--- config.mk ---
export PLATFORM = ihp-sg13g2
export DESIGN_NAME = param_cpu_core
export DESIGN_NICKNAME = d
export VERILOG_FILES = /design/src/rtl/param_cpu_core.sv
export SDC_FILE = /design/constraint.sdc
export NUM_CORES = 1
export LEC_CHECK = 0
export BUFFER_PORTS_ARGS = -buffer_cell sg13g2_buf_2
export CORE_UTILIZATION = 59
export CTS_CLUSTER_SIZE = 6
export DETAILED_ROUTE_END_ITERATION = 8
export PLACE_DENSITY_LB_ADDON = 0.12
export SETUP_SLACK_MARGIN = 0.05
export SYNTH_ARGS = -nofsm -noshare
export SYNTH_HDL_FRONTEND = slang
export SYNTH_SLANG_ARGS = --single-unit
--- constraint.sdc ---
create_clock -name clk -period 3 [get_ports clk]
set_clock_uncertainty 0.1 [all_clocks]
set_input_delay 0.15 -clock clk [delete_from_list [all_inputs] [get_ports clk]]
set_output_delay 0.15 -clock clk [all_outputs]
set_load 0.05 [all_outputs]
--- src/rtl/param_cpu_core.sv ---
// param_cpu_core: three-state (FETCH/EXEC/WB) register-machine core with a
// parameterisable datapath width and register-file depth. One instruction
// completes every three cycles while run is held high.
module param_cpu_core #(
  parameter int unsigned DATA_W    = 8,
  parameter int unsigned REG_COUNT = 8
) (
  input  logic              clk,
  input  logic              reset,
  input  logic              run,
  input  logic [31:0]       instr_data,
  output logic [31:0]       pc,
  output logic [DATA_W-1:0] result,
  output logic              result_valid,
  output logic              illegal
);

  localparam int unsigned ADDR_W = (REG_COUNT > 1) ? $clog2(REG_COUNT) : 1;

  localparam logic [7:0] OP_LOADI = 8'h00;
  localparam logic [7:0] OP_ADD   = 8'h01;
  localparam logic [7:0] OP_AND   = 8'h02;
  localparam logic [7:0] OP_OR    = 8'h03;
  localparam logic [7:0] OP_MOV   = 8'h08;
  localparam logic [7:0] OP_SUB   = 8'h09;

  typedef enum logic [1:0] {
    FETCH = 2'd0,
    EXEC  = 2'd1,
    WB    = 2'd2
  } state_t;

  state_t              state;
  logic [31:0]         ir;
  logic                wb_legal;
  logic [DATA_W-1:0]   regs [REG_COUNT];

  logic [7:0]          opcode;
  logic [7:0]          imm;
  logic [ADDR_W-1:0]   dest_idx;
  logic [ADDR_W-1:0]   src1_idx;
  logic [ADDR_W-1:0]   src2_idx;
  logic [DATA_W-1:0]   op_a;
  logic [DATA_W-1:0]   op_b;
  logic [DATA_W-1:0]   alu_val;
  logic                op_legal;

  // Field extraction; register indices keep only the low ADDR_W bits.
  always_comb begin
    opcode   = ir[31:24];
    imm      = ir[7:0];
    dest_idx = ADDR_W'(ir[23:16]);
    src1_idx = ADDR_W'(ir[15:8]);
    src2_idx = ADDR_W'(ir[7:0]);
    op_a     = regs[src1_idx];
    op_b     = regs[src2_idx];
  end

  // ALU and opcode legality decode.
  always_comb begin
    alu_val  = '0;
    op_legal = 1'b1;
    case (opcode)
      OP_LOADI: alu_val[7:0] = imm;
      OP_ADD:   alu_val = op_a + op_b;
      OP_AND:   alu_val = op_a & op_b;
      OP_OR:    alu_val = op_a | op_b;
      OP_MOV:   alu_val = op_b;
      OP_SUB:   alu_val = op_a - op_b;
      default:  op_legal = 1'b0;
    endcase
  end

  // Control FSM with registered outputs: result and result_valid are loaded
  // on the EXEC->WB edge so the pulse coincides with the WB cycle.
  always_ff @(posedge clk or posedge reset) begin
    if (reset) begin
      state        <= FETCH;
      ir           <= '0;
      pc           <= '0;
      result       <= '0;
      result_valid <= 1'b0;
      illegal      <= 1'b0;
      wb_legal     <= 1'b0;
    end else begin
      case (state)
        FETCH: begin
          result_valid <= 1'b0;
          if (run) begin
            ir    <= instr_data;
            state <= EXEC;
          end
        end
        EXEC: begin
          wb_legal     <= op_legal;
          result_valid <= op_legal;
          if (op_legal) begin
            result <= alu_val;
          end
          state <= WB;
        end
        WB: begin
          result_valid <= 1'b0;
          if (!wb_legal) begin
            illegal <= 1'b1;
          end
          pc    <= pc + 32'd4;
          state <= FETCH;
        end
        default: begin
          result_valid <= 1'b0;
          state        <= FETCH;
        end
      endcase
    end
  end

  // Register file write-back; the write lands on the edge that leaves WB.
  always_ff @(posedge clk or posedge reset) begin
    if (reset) begin
      for (int unsigned i = 0; i < REG_COUNT; i++) begin
        regs[i] <= '0;
      end
    end else if (state == WB && wb_legal) begin
      regs[dest_idx] <= result;
    end
  end

endmodule

==> impl_summary.log, run 1 <==
[metrics] PortBufs: 64
[metrics] fraction of final layout cells sized beyond drive strength 1: 16.3%
[metrics] grt ovf: 0
[metrics] pins over their slew limit: 0
[metrics] total power divided by cell area: 373 nW/um^2
[metrics] Leak Pwr: 0.497 uW
[metrics] Wirelength per Cell: 32.6 microns
[metrics] remaining antenna violation count after routing: 0
[metrics] number of antenna violations at the first check in global routing: 0
[metrics] Crit. End Element: flop
[metrics] Reg2Reg Depth: 11
[metrics] CTS Buf Count: 49
[metrics] fraction of synthesized area in multiplexers: 24.9%
[metrics] pre-CTS worst setup slack: 0.494 ns
[metrics] TritonCTS clock tree: done
[metrics] Vias per Instance: 6.94
[metrics] max-fanout violation count: 1
[metrics] top area cells in the synthesized netlist: dfrbpq_1, mux2_1, mux4_1, xnor2_1, buf_1
[metrics] DR vias: 4968
[metrics] commonest cells after routing, fill and taps aside: dfrbpq_1, mux2_1, buf_2, buf_1, nand2_1
[metrics] GRT Overall Usage: 9.70%
[metrics] Hold/Removal Path Class: primary input to asynchronous set/reset pin
[metrics] type of the setup path with the least slack: flop to flop
[metrics] fraction of the mapped netlist area in simple logic gates: 9.62%
[metrics] cell area after technology mapping: 12500 sq um
[metrics] sequential element share of the synthesized area: 50.6%
[metrics] DP HPWL: 16500 microns
[metrics] Power Total: 5580 uW
[metrics] later-pin clock latency in the skew report: 0.36 ns
[metrics] violated checks: max-fanout violations
[metrics] slew of the pin with the lowest slew margin: 0.706 ns
[metrics] total negative slack: 0 ns
[metrics] DRC violations left: 0
[metrics] Yosys warning total: 1
[metrics] first-pass GRT wire length: 37000 microns
[metrics] Tapcell Cnt: 0
[metrics] number of gates resized after cts: 0
[metrics] headroom to the max-slew limit: 71.9%
[metrics] total die area: 32600 sq um
[metrics] post-synthesis average cell area: 21.8 sq um
[metrics] worst-path fanout max: 8
[metrics] largest family of logic cells by synthesized area: multiplexers
[metrics] Sinks on Clock Net: 129
[metrics] die width: 180 microns
[metrics] worst IR drop on VDD: 0.00572 V
[metrics] signed area change from the synthesized netlist to the final layout: 19.6%
[metrics] buffer depth of the longest clock path: 3
[metrics] top cell type by total area after synthesis: dfrbpq_1
[metrics] via count of the first global-routing pass: 5309
[metrics] Synth cell types: 32
[metrics] Reg clk slew, reported paths: 0.02 ns
[metrics] Synth Flop Type: dfrbpq_1
[metrics] Detailed Route Iter0 Violations: 322
[metrics] synthesized-area fraction occupied by xor and xnor cells: 5.70%
[metrics] maximum clock frequency: 0.389 GHz
[metrics] startpoint types: flop
[metrics] diode count: 0
[metrics] number of nets in the final layout: 752
[metrics] sum of routed wire length over all layers: 23400 microns
[metrics] arrival time of data at the critical path endpoint: 2.71 ns
[metrics] post-route setup slack: 0.429 ns
[metrics] setup repair after global routing missed its margin: false
[metrics] total of flip-flops plus latches after synthesis: 129
[metrics] pin count of the biggest net entering global routing: 17
[metrics] shortest clock period the worst path allows after layout: 2.57 ns
[metrics] count of TritonRoute iterations in the first routing pass: 4
[metrics] required time of the critical path: 3.14 ns
[metrics] most common library cell in the layout ignoring fill and taps: dfrbpq_1
[metrics] Fin. Hold Viols: 0
[metrics] count of maximum capacitance violations: 0
[metrics] share of the synthesized area in the top cell type: 50.6%
[metrics] post-route clock period utilization: 85.7%
[metrics] routability congestion estimate from global placement: 0.487
[metrics] compound-gate portion of the synthesized area: 4.62%
[metrics] starting utilization of the core area: 60.0%
[metrics] outcome: finished, violations left
[metrics] final setup vio count: 0
[metrics] I/O pin count: 77
[metrics] root buffer cell: buf_8
[metrics] H-tree levels: 5
[metrics] Die Y-Extent: 180 microns
[metrics] floorplan core area: 20800 sq um
[metrics] cells after synthesis: 573
[metrics] Row Count: 38
==> registers in the layout, indices dropped and copies added, names as in the netlist <==
name and flops:
ir 22, state 2, illegal 1, pc 30, result 8, wb_legal 1
regs 64, result_valid 1
==> synth_stat cells, types with 6 or more instances <==
cell type	number
a221oi_1	10
nor2_1	14
nand2_1	41
inv_1	20
dfrbpq_1	129
xnor2_1	34
nor4_1	6
and2_1	7
xor2_1	15
o21ai_1	26
mux4_1	32
and4_1	7
buf_2	8
a21oi_1	10
nand3_1	12
buf_1	44
mux2_1	104
nor3_1	12
==> kinds of logic (layout without fill, tap and decap cells) <==
kind of cell / count (synthesis) / in the layout
mux: 136 / 136
flops: 129 / 129
simple gates: 128 / 128
buf+inv: 75 / 217
compound gates: 55 / 55
xor+xnor: 49 / 49
other cells: 1 / 2
==> layout make-up <==
class | count | area [sq um]
repair buffers | 147 | 1390
clock inverters | 1 | 5.44
inverters | 20 | 109
flip-flops and latches | 129 | 6320
tie cells | 2 | 14.5
multi-input cells | 368 | 5600
fillers | 826 | 5890
clock buffers | 49 | 1500
==> final timing paths <==
path,startpoint,endpoint,slack [ns]
setup / recovery,state[1],pc[31],0.43
hold / removal,reset,result[3],0.03
setup reg to reg,state[1],pc[31],0.43
hold reg to reg,pc[27],pc[27],0.18
max in group asynchronous,reset,pc[27],2.02
min in group clk,run,ir[27],0.06
==> metrics by stage <==
stage               hold slack [ns]  utilization (%)  std cells  instance area (sq um)
global route                 0.0425             71.7        716                  14900
detailed placement            0.172             62.7        644                  13100
finish                       0.0261             71.7        716                  14900
global placement              0.169             62.7        644                  13100
floorplan                     0.146                -        574                  12500
CTS                          0.0206             71.7        716                  14900
==> worst max-delay path, stage by stage (launching register included) <==
cell and delay, ns:
dfrbpq_1 0.19, nor2b_2 0.22, and4_1 0.27, nand4_1 0.14, buf_1 0.16, nor4_2 0.24, and4_1 0.27, and4_1 0.23
and4_1 0.20, and2_1 0.15, nand4_1 0.16, xnor2_1 0.12
==> routing by layer <==
layer   up-vias  wire length (microns)  global-route usage (%)
Metal1     2479                      -                       -
Metal2     2386                  12700                    25.1
Metal3      103                  10100                    14.8
Metal4        0                    579                       0
Metal5        -                      0                       0
==> repair_timing <==
action / CTS / global route
endpoints found under the hold margin: 22 / 0
setup buffers: 0 / 0
endpoints found under the setup margin: 0 / 0
hold buffers: 22 / 0
==> where the power goes <==
group | total (uW) | switching [uW] | internal [uW]
clock | 2210 | 635 | 1580
sequential | 2620 | 107 | 2520
combinational | 738 | 315 | 423
total | 5580 | 1060 | 4520
Note: power is estimated with default switching activity, not from simulation.
==> run 2: changes to the inputs <==
Settings changed: CORE_MARGIN set to 20, REMOVE_ABC_BUFFERS set to 1.
==> impl_summary.log, run 2 (synthesized netlist as in run 1, its figures left out) <==
[metrics] Wirelength per Cell: 31.6 microns (-3.3%)
[metrics] signed area change from the synthesized netlist to the final layout: 19.7% (about the same)
[metrics] buffers inserted during post-CTS setup optimization: 0 (unchanged)
[metrics] Sinks on Clock Net: 129 (unchanged)
[metrics] Row Count: 37 (-2.6%)
[metrics] buffer depth of the longest clock path: 3 (unchanged)
[metrics] Die Y-Extent: 185 microns (+2.8%)
[metrics] fraction of final layout cells sized beyond drive strength 1: 16.5% (+0.12 points)
[metrics] peak per-stage delay on the critical path: 0.35 ns (+0.08 ns)
[metrics] number of nets in the final layout: 753 (+0.13%)
[metrics] type of the setup path with the least slack: flop to flop
[metrics] max-fanout violation count: 1 (unchanged)
[metrics] Crit Reg-Reg Startpoint: ir[1]
[metrics] PortBufs: 64 (unchanged)
[metrics] CTS Buf Count: 49 (unchanged)
[metrics] flop-to-flop setup slack: 0.43 ns (about the same)
[metrics] Detailed Route Iter0 Violations: 332 (+3.1%)
[metrics] biggest regs: regs (64), pc (30), ir (22)
[metrics] shortest clock period the worst path allows after layout: 2.57 ns (-0.00169 ns)
[metrics] count of TritonRoute iterations in the first routing pass: 4 (unchanged)
[metrics] Buf+Inv Stages, Crit Path: 3 (+2)
[metrics] worst-path fanout max: 7 (-1)
[metrics] critical path cell sequence: buf_1 > buf_1 > mux4_1 > mux2_1 > buf_1 > nand4_1 > o21ai_1 > nor3_1 > and3_1 > a22oi_1 > and4_1 > nor4_1 > a21oi_1
[metrics] I/O pin count: 77 (unchanged)
[metrics] H-tree levels: 5 (unchanged)
[metrics] total die area: 34400 sq um (+5.6%)
[metrics] gate family responsible for the most delay along the worst path: simple AND/OR/NAND/NOR gates
[metrics] arrival time of data at the critical path endpoint: 2.70 ns (about the same)
[metrics] TritonCTS clock tree: done
[metrics] pre-CTS worst setup slack: 0.444 ns (-0.0498 ns)
[metrics] root buffer cell: buf_8
[metrics] standard cell with the maximum stage delay on the critical path: dfrbpq_1
[metrics] pin count of the biggest net entering global routing: 17 (unchanged)
[metrics] routability congestion estimate from global placement: 0.531 (+9.1%)
[metrics] DP HPWL: 16500 microns (+0.12%)
[metrics] most common library cell in the layout ignoring fill and taps: dfrbpq_1
[metrics] Fin. Hold Viols: 0 (unchanged)
[metrics] Leak Pwr: 0.457 uW (-7.9%)
[metrics] Top reg by flops: regs
[metrics] diode count: 0 (unchanged)
[metrics] Reg clk slew, reported paths: 0.02 ns (about the same)
[metrics] die width: 185 microns (+2.8%)
[metrics] DR vias: 4821 (-3.0%)
[metrics] post-route setup slack: 0.431 ns (+0.00169 ns)
[metrics] maximum clock frequency: 0.389 GHz (about the same)
[metrics] worst IR drop on VDD: 0.00683 V (+19%)
[metrics] violated checks: max-fanout violations
[metrics] number of gates resized after cts: 0 (unchanged)
[metrics] DRC violations left: 0 (unchanged)
[metrics] Vias per Instance: 6.72 (-3.1%)
[metrics] total power divided by cell area: 372 nW/um^2 (-0.28%)
[metrics] destination of the worst register-to-register timing path: result[7]
[metrics] pins over their slew limit: 0 (unchanged)
[metrics] commonest cells after routing, fill and taps aside: dfrbpq_1, mux2_1, buf_2, buf_1, nand2_1
[metrics] slew of the pin with the lowest slew margin: 0.648 ns (-0.0579 ns)
[metrics] headroom to the max-slew limit: 74.2% (+2.3 points)
[metrics] Crit. End Element: flop
[metrics] later-pin clock latency in the skew report: 0.36 ns (about the same)
[metrics] starting utilization of the core area: 61.6% (+1.6 points)
[metrics] Hold/Removal Path Class: primary input to asynchronous set/reset pin
[metrics] GRT Overall Usage: 9.10% (-0.60 points)
[metrics] outcome: finished, violations left
[metrics] grt ovf: 0 (unchanged)
[metrics] first-pass GRT wire length: 35600 microns (-3.7%)
[metrics] number of antenna violations at the first check in global routing: 0 (unchanged)
[metrics] sum of routed wire length over all layers: 22600 microns (-3.1%)
[metrics] max reg flops: 64 (unchanged)
[metrics] setup repair after global routing missed its margin: false
[metrics] stages on the worst setup path: 13 (+2)
[metrics] Reg2Reg Depth: 13 (+2)
[metrics] via count of the first global-routing pass: 5205 (-2.0%)
[metrics] remaining antenna violation count after routing: 0 (unchanged)
[metrics] startpoint types: flop
[metrics] post-route clock period utilization: 85.6% (about the same)
[metrics] floorplan core area: 20300 sq um (-2.6%)
[metrics] count of maximum capacitance violations: 0 (unchanged)
[metrics] critical path capture point: result[7]
[metrics] dominant cell type by count on the critical path: buf_1
[metrics] required time of the critical path: 3.13 ns (about the same)
[metrics] final setup vio count: 0 (unchanged)
[metrics] Tapcell Cnt: 0 (unchanged)
[metrics] launch point of the worst path: ir[1]
[metrics] total negative slack: 0 ns (unchanged)
## run 2: where the power goes
part	switching, uW	internal, uW
registers	115	2520
logic	306	423
clock network	623	1580
## run 2: final cells by class
type / instances / area, sq um
Clock buffer: 49 / 1500
Clock inverter: 1 / 5.44
Fill cell: 806 / 5330
Inverter: 20 / 109
Multi-Input combinational cell: 368 / 5600
Sequential cell: 129 / 6320
Tie cell: 2 / 14.5
Timing Repair Buffer: 148 / 1400
## run 2: metrics by stage
stage	std cells	hold slack (ns)	utilization [%]	cell area, sq um	power, uW
CTS	717	0.0292	73.7	14900	5570
global placement	645	0.169	64.5	13100	3340
global route	717	0.0446	73.7	14900	5720
detailed placement	645	0.176	64.5	13100	3360
floorplan	519	0.146	-	12000	3200
finish	717	0.0392	73.7	14900	5560
## run 2: worst min-delay path by stage
stage / startpoint / endpoint / slack, ns / cells past startpoint
final: reset / regs[48] / 0.04 / 2
after global routing: reset / regs[16] / 0.04 / 2
after CTS: reset / regs[40] / 0.03 / 2
after detailed placement: pc[31] / pc[31] / 0.18 / 1
after global placement: pc[31] / pc[31] / 0.17 / 1
after floorplan: instr_data[17] / ir[17] / 0.15 / 2
## run 2: metal layers
metal | global-route usage [%] | wire, microns
Metal2 | 23.3 | 12000
Metal3 | 14.1 | 9790
Metal4 | 0.0658 | 786
Metal5 | 0 | 0
## run 2: repair_timing
action                     CTS  global route
hold buffers                22             0
hold endpoints to repair    22             0
setup endpoints to repair    0             0
## run 2: worst register-to-register path, stage delays in order (launching register included)
cell      delay (ns)
dfrbpq_1        0.35
buf_1           0.26
buf_1           0.25
mux4_1          0.18
mux2_1          0.18
buf_1           0.17
nand4_1         0.07
o21ai_1         0.05
nor3_1          0.16
and3_1          0.16
a22oi_1         0.15
and4_1          0.14
nor4_1          0.17
a21oi_1         0.06
==> run 3: changes to the inputs <==
==> constraint.sdc (replaced) <==
create_clock -name clk -period 3 [get_ports clk]
set_clock_uncertainty 0.1 [all_clocks]
set_input_delay 0.6 -clock clk [delete_from_list [all_inputs] [get_ports clk]]
set_output_delay 0.6 -clock clk [all_outputs]
set_load 0.05 [all_outputs]
==> impl_summary.log, run 3 (synthesized netlist as in run 1, its figures left out) <==
[metrics] signed area change from the synthesized netlist to the final layout: 16.8%
[metrics] Buf+Inv Stages, Crit Path: 2 (-1)
[metrics] CTS Buf Count: 49 (unchanged)
[metrics] most common library cell in the layout ignoring fill and taps: dfrbpq_1
[metrics] buffers inserted during post-CTS setup optimization: 0 (unchanged)
[metrics] biggest regs: regs (64), pc (30), ir (22)
[metrics] standard cell with the maximum stage delay on the critical path: dfrbpq_1
[metrics] diode count: 0 (unchanged)
[metrics] startpoint of the most critical hold path: pc[31]
[metrics] flop-to-flop setup slack: 0.46 ns (+0.02 ns)
[metrics] length of routed Metal3 wiring: 9520 microns (-2.8%)
[metrics] arrival time of data at the critical path endpoint: 2.68 ns (-0.02 ns)
[metrics] Tapcell Cnt: 0 (unchanged)
[metrics] violated checks: max-fanout violations
[metrics] Die Y-Extent: 185 microns (unchanged)
[metrics] maximum clock frequency: 0.393 GHz (+0.98%)
[metrics] post-route worst hold slack: 0.181 ns (+0.141 ns)
[metrics] Reg2Reg Depth: 12 (-1)
[metrics] I/O pin count: 77 (unchanged)
[metrics] die width: 185 microns (unchanged)
[metrics] required time of the critical path: 3.14 ns (about the same)
[metrics] Crit Reg-Reg Startpoint: ir[1]
[metrics] Wirelength per Cell: 32.7 microns (+3.7%)
[metrics] sum of routed wire length over all layers: 22700 microns (+0.50%)
[metrics] outcome: finished, violations left
[metrics] critical path cell sequence: buf_2 > mux4_1 > mux2_1 > buf_1 > a221oi_1 > o21ai_1 > a221oi_1 > or3_1 > a22oi_1 > and4_1 > nor4_1 > a21oi_1
[metrics] count of TritonRoute iterations in the first routing pass: 4 (unchanged)
[metrics] peak per-stage delay on the critical path: 0.34 ns (about the same)
[metrics] quantity of hold-fixing buffers added after cts: 0 (-100%)
[metrics] root buffer cell: buf_8
[metrics] Vias per Instance: 6.87 (+2.2%)
[metrics] via count of the first global-routing pass: 5071 (-2.6%)
[metrics] DR vias: 4776 (-0.93%)
[metrics] length of routed Metal4 wiring: 631 microns (-20%)
[metrics] Fin. Hold Viols: 0 (unchanged)
[metrics] type of the setup path with the least slack: flop to flop
[metrics] number of antenna violations at the first check in global routing: 0 (unchanged)
[metrics] remaining antenna violation count after routing: 0 (unchanged)
[metrics] Reg clk slew, reported paths: 0.02 ns (about the same)
[metrics] worst IR drop on VDD: 0.00268 V (-61%)
[metrics] Top reg by flops: regs
[metrics] pin count of the biggest net entering global routing: 17 (unchanged)
[metrics] destination of the worst register-to-register timing path: result[7]
[metrics] slew of the pin with the lowest slew margin: 0.783 ns (+0.136 ns)
[metrics] final setup vio count: 0 (unchanged)
[metrics] headroom to the max-slew limit: 68.8% (-5.4 points)
[metrics] max-fanout violation count: 1 (unchanged)
[metrics] Endpoint, Worst Hold: pc[31]
[metrics] worst-path fanout max: 7 (unchanged)
[metrics] pins over their slew limit: 0 (unchanged)
[metrics] first-pass GRT wire length: 35700 microns (about the same)
[metrics] Power Total: 5550 uW (-0.27%)
[metrics] GRT Overall Usage: 9.16% (+0.063 points)
[metrics] shortest clock period the worst path allows after layout: 2.54 ns (-0.0249 ns)
[metrics] setup repair after global routing missed its margin: false
[metrics] post-route Metal2 wirelength: 12500 microns (+3.7%)
[metrics] pre-CTS worst setup slack: 0.488 ns (+0.0438 ns)
[metrics] gate family responsible for the most delay along the worst path: compound AO/OA/AOI/OAI gates
[metrics] post-route setup slack: 0.456 ns (+0.0249 ns)
[metrics] startpoint types: flop
[metrics] buffer depth of the longest clock path: 3 (unchanged)
[metrics] H-tree levels: 5 (unchanged)
[metrics] later-pin clock latency in the skew report: 0.36 ns (about the same)
[metrics] floorplan core area: 20300 sq um (unchanged)
[metrics] DP HPWL: 16800 microns (+1.5%)
[metrics] dominant cell type by count on the critical path: a221oi_1
[metrics] fraction of final layout cells sized beyond drive strength 1: 17.0% (+0.52 points)
[metrics] Crit. End Element: flop
[metrics] grt ovf: 0 (unchanged)
[metrics] TritonCTS clock tree: done
[metrics] starting utilization of the core area: 61.6% (unchanged)
[metrics] commonest cells after routing, fill and taps aside: dfrbpq_1, mux2_1, buf_2, buf_1, nand2_1
[metrics] max reg flops: 64 (unchanged)
[metrics] Leak Pwr: 0.470 uW (+2.8%)
[metrics] DRC violations left: 0 (unchanged)
[metrics] number of nets in the final layout: 731 (-2.9%)
[metrics] Hold/Removal Path Class: flop to flop
[metrics] total power divided by cell area: 380 nW/um^2 (+2.2%)
[metrics] routability congestion estimate from global placement: 0.531 (about the same)
[metrics] Filler Cells Inserted: 834 (+3.5%)
[metrics] number of gates resized after cts: 0 (unchanged)
[metrics] Detailed Route Iter0 Violations: 334 (+0.60%)
[metrics] Row Count: 37 (unchanged)
[metrics] total die area: 34400 sq um (unchanged)
[metrics] worst hold path stage count: 1
[metrics] Sinks on Clock Net: 129 (unchanged)
[metrics] post-route clock period utilization: 84.8% (-0.83 points)
[metrics] PortBufs: 64 (unchanged)
[metrics] count of maximum capacitance violations: 0 (unchanged)
-- run 3: cell types whose count changed in the layout (fill, tap and decap cells not counted) --
cell / before / now
dlygate4sd3_1: 22 / 0
-- run 3: worst max-delay path by stage --
stage,cells past startpoint,start,end
after floorplan,1,reset,illegal
after global placement,10,state[1],pc[31]
after detailed placement,12,ir[1],result[7]
after CTS,12,ir[1],result[7]
after global routing,10,pc[2],pc[31]
final,12,ir[1],result[7]
-- run 3: report_power, final --
part           switching, uW  internal (uW)  total [uW]
Sequential               123           2520        2640
Clock                    625           1580        2200
Combinational            295            408         704
Total                   1040           4500        5550
-- run 3: through the flow --
| stage | instance area (sq um) | std cells | utilization, % | TNS [ns] |
|---|---|---|---|---|
| 2_1_floorplan | 12000 | 519 | - | -14.65 |
| 3_3_place_gp | 13100 | 645 | 64.5 | 0 |
| 3_5_place_dp | 13100 | 645 | 64.5 | 0 |
| 4_1_cts | 14600 | 695 | 71.9 | 0 |
| 5_1_grt | 14600 | 695 | 71.9 | 0 |
| 6_report | 14600 | 695 | 71.9 | 0 |
-- run 3: worst register-to-register path: cells and delay by family (launching register included) --
kind | cells | stage delay, ns
simple gates | 3 | 0.46
buf+inv | 2 | 0.38
flops | 1 | 0.34
compound gates | 5 | 0.70
mux | 2 | 0.44
-- run 3: per-layer routing --
metal	up-vias	track usage [%]	part of all wire (%)
Metal1	2438	-	-
Metal2	2210	23.8	55
Metal3	124	13.6	42
Metal4	4	0.263	2.8
Metal5	-	0.134	0.42
-- run 3: area by class of cell --
class / count / area [sq um] / area share [%]
Timing Repair Buffer: 126 / 1040 / 7.10
Sequential cell: 129 / 6320 / 43.3
Multi-Input combinational cell: 368 / 5600 / 38.4
Tie cell: 2 / 14.5 / 0.0995
Clock inverter: 1 / 5.44 / 0.0373
Inverter: 20 / 109 / 0.746
Clock buffer: 49 / 1500 / 10.3
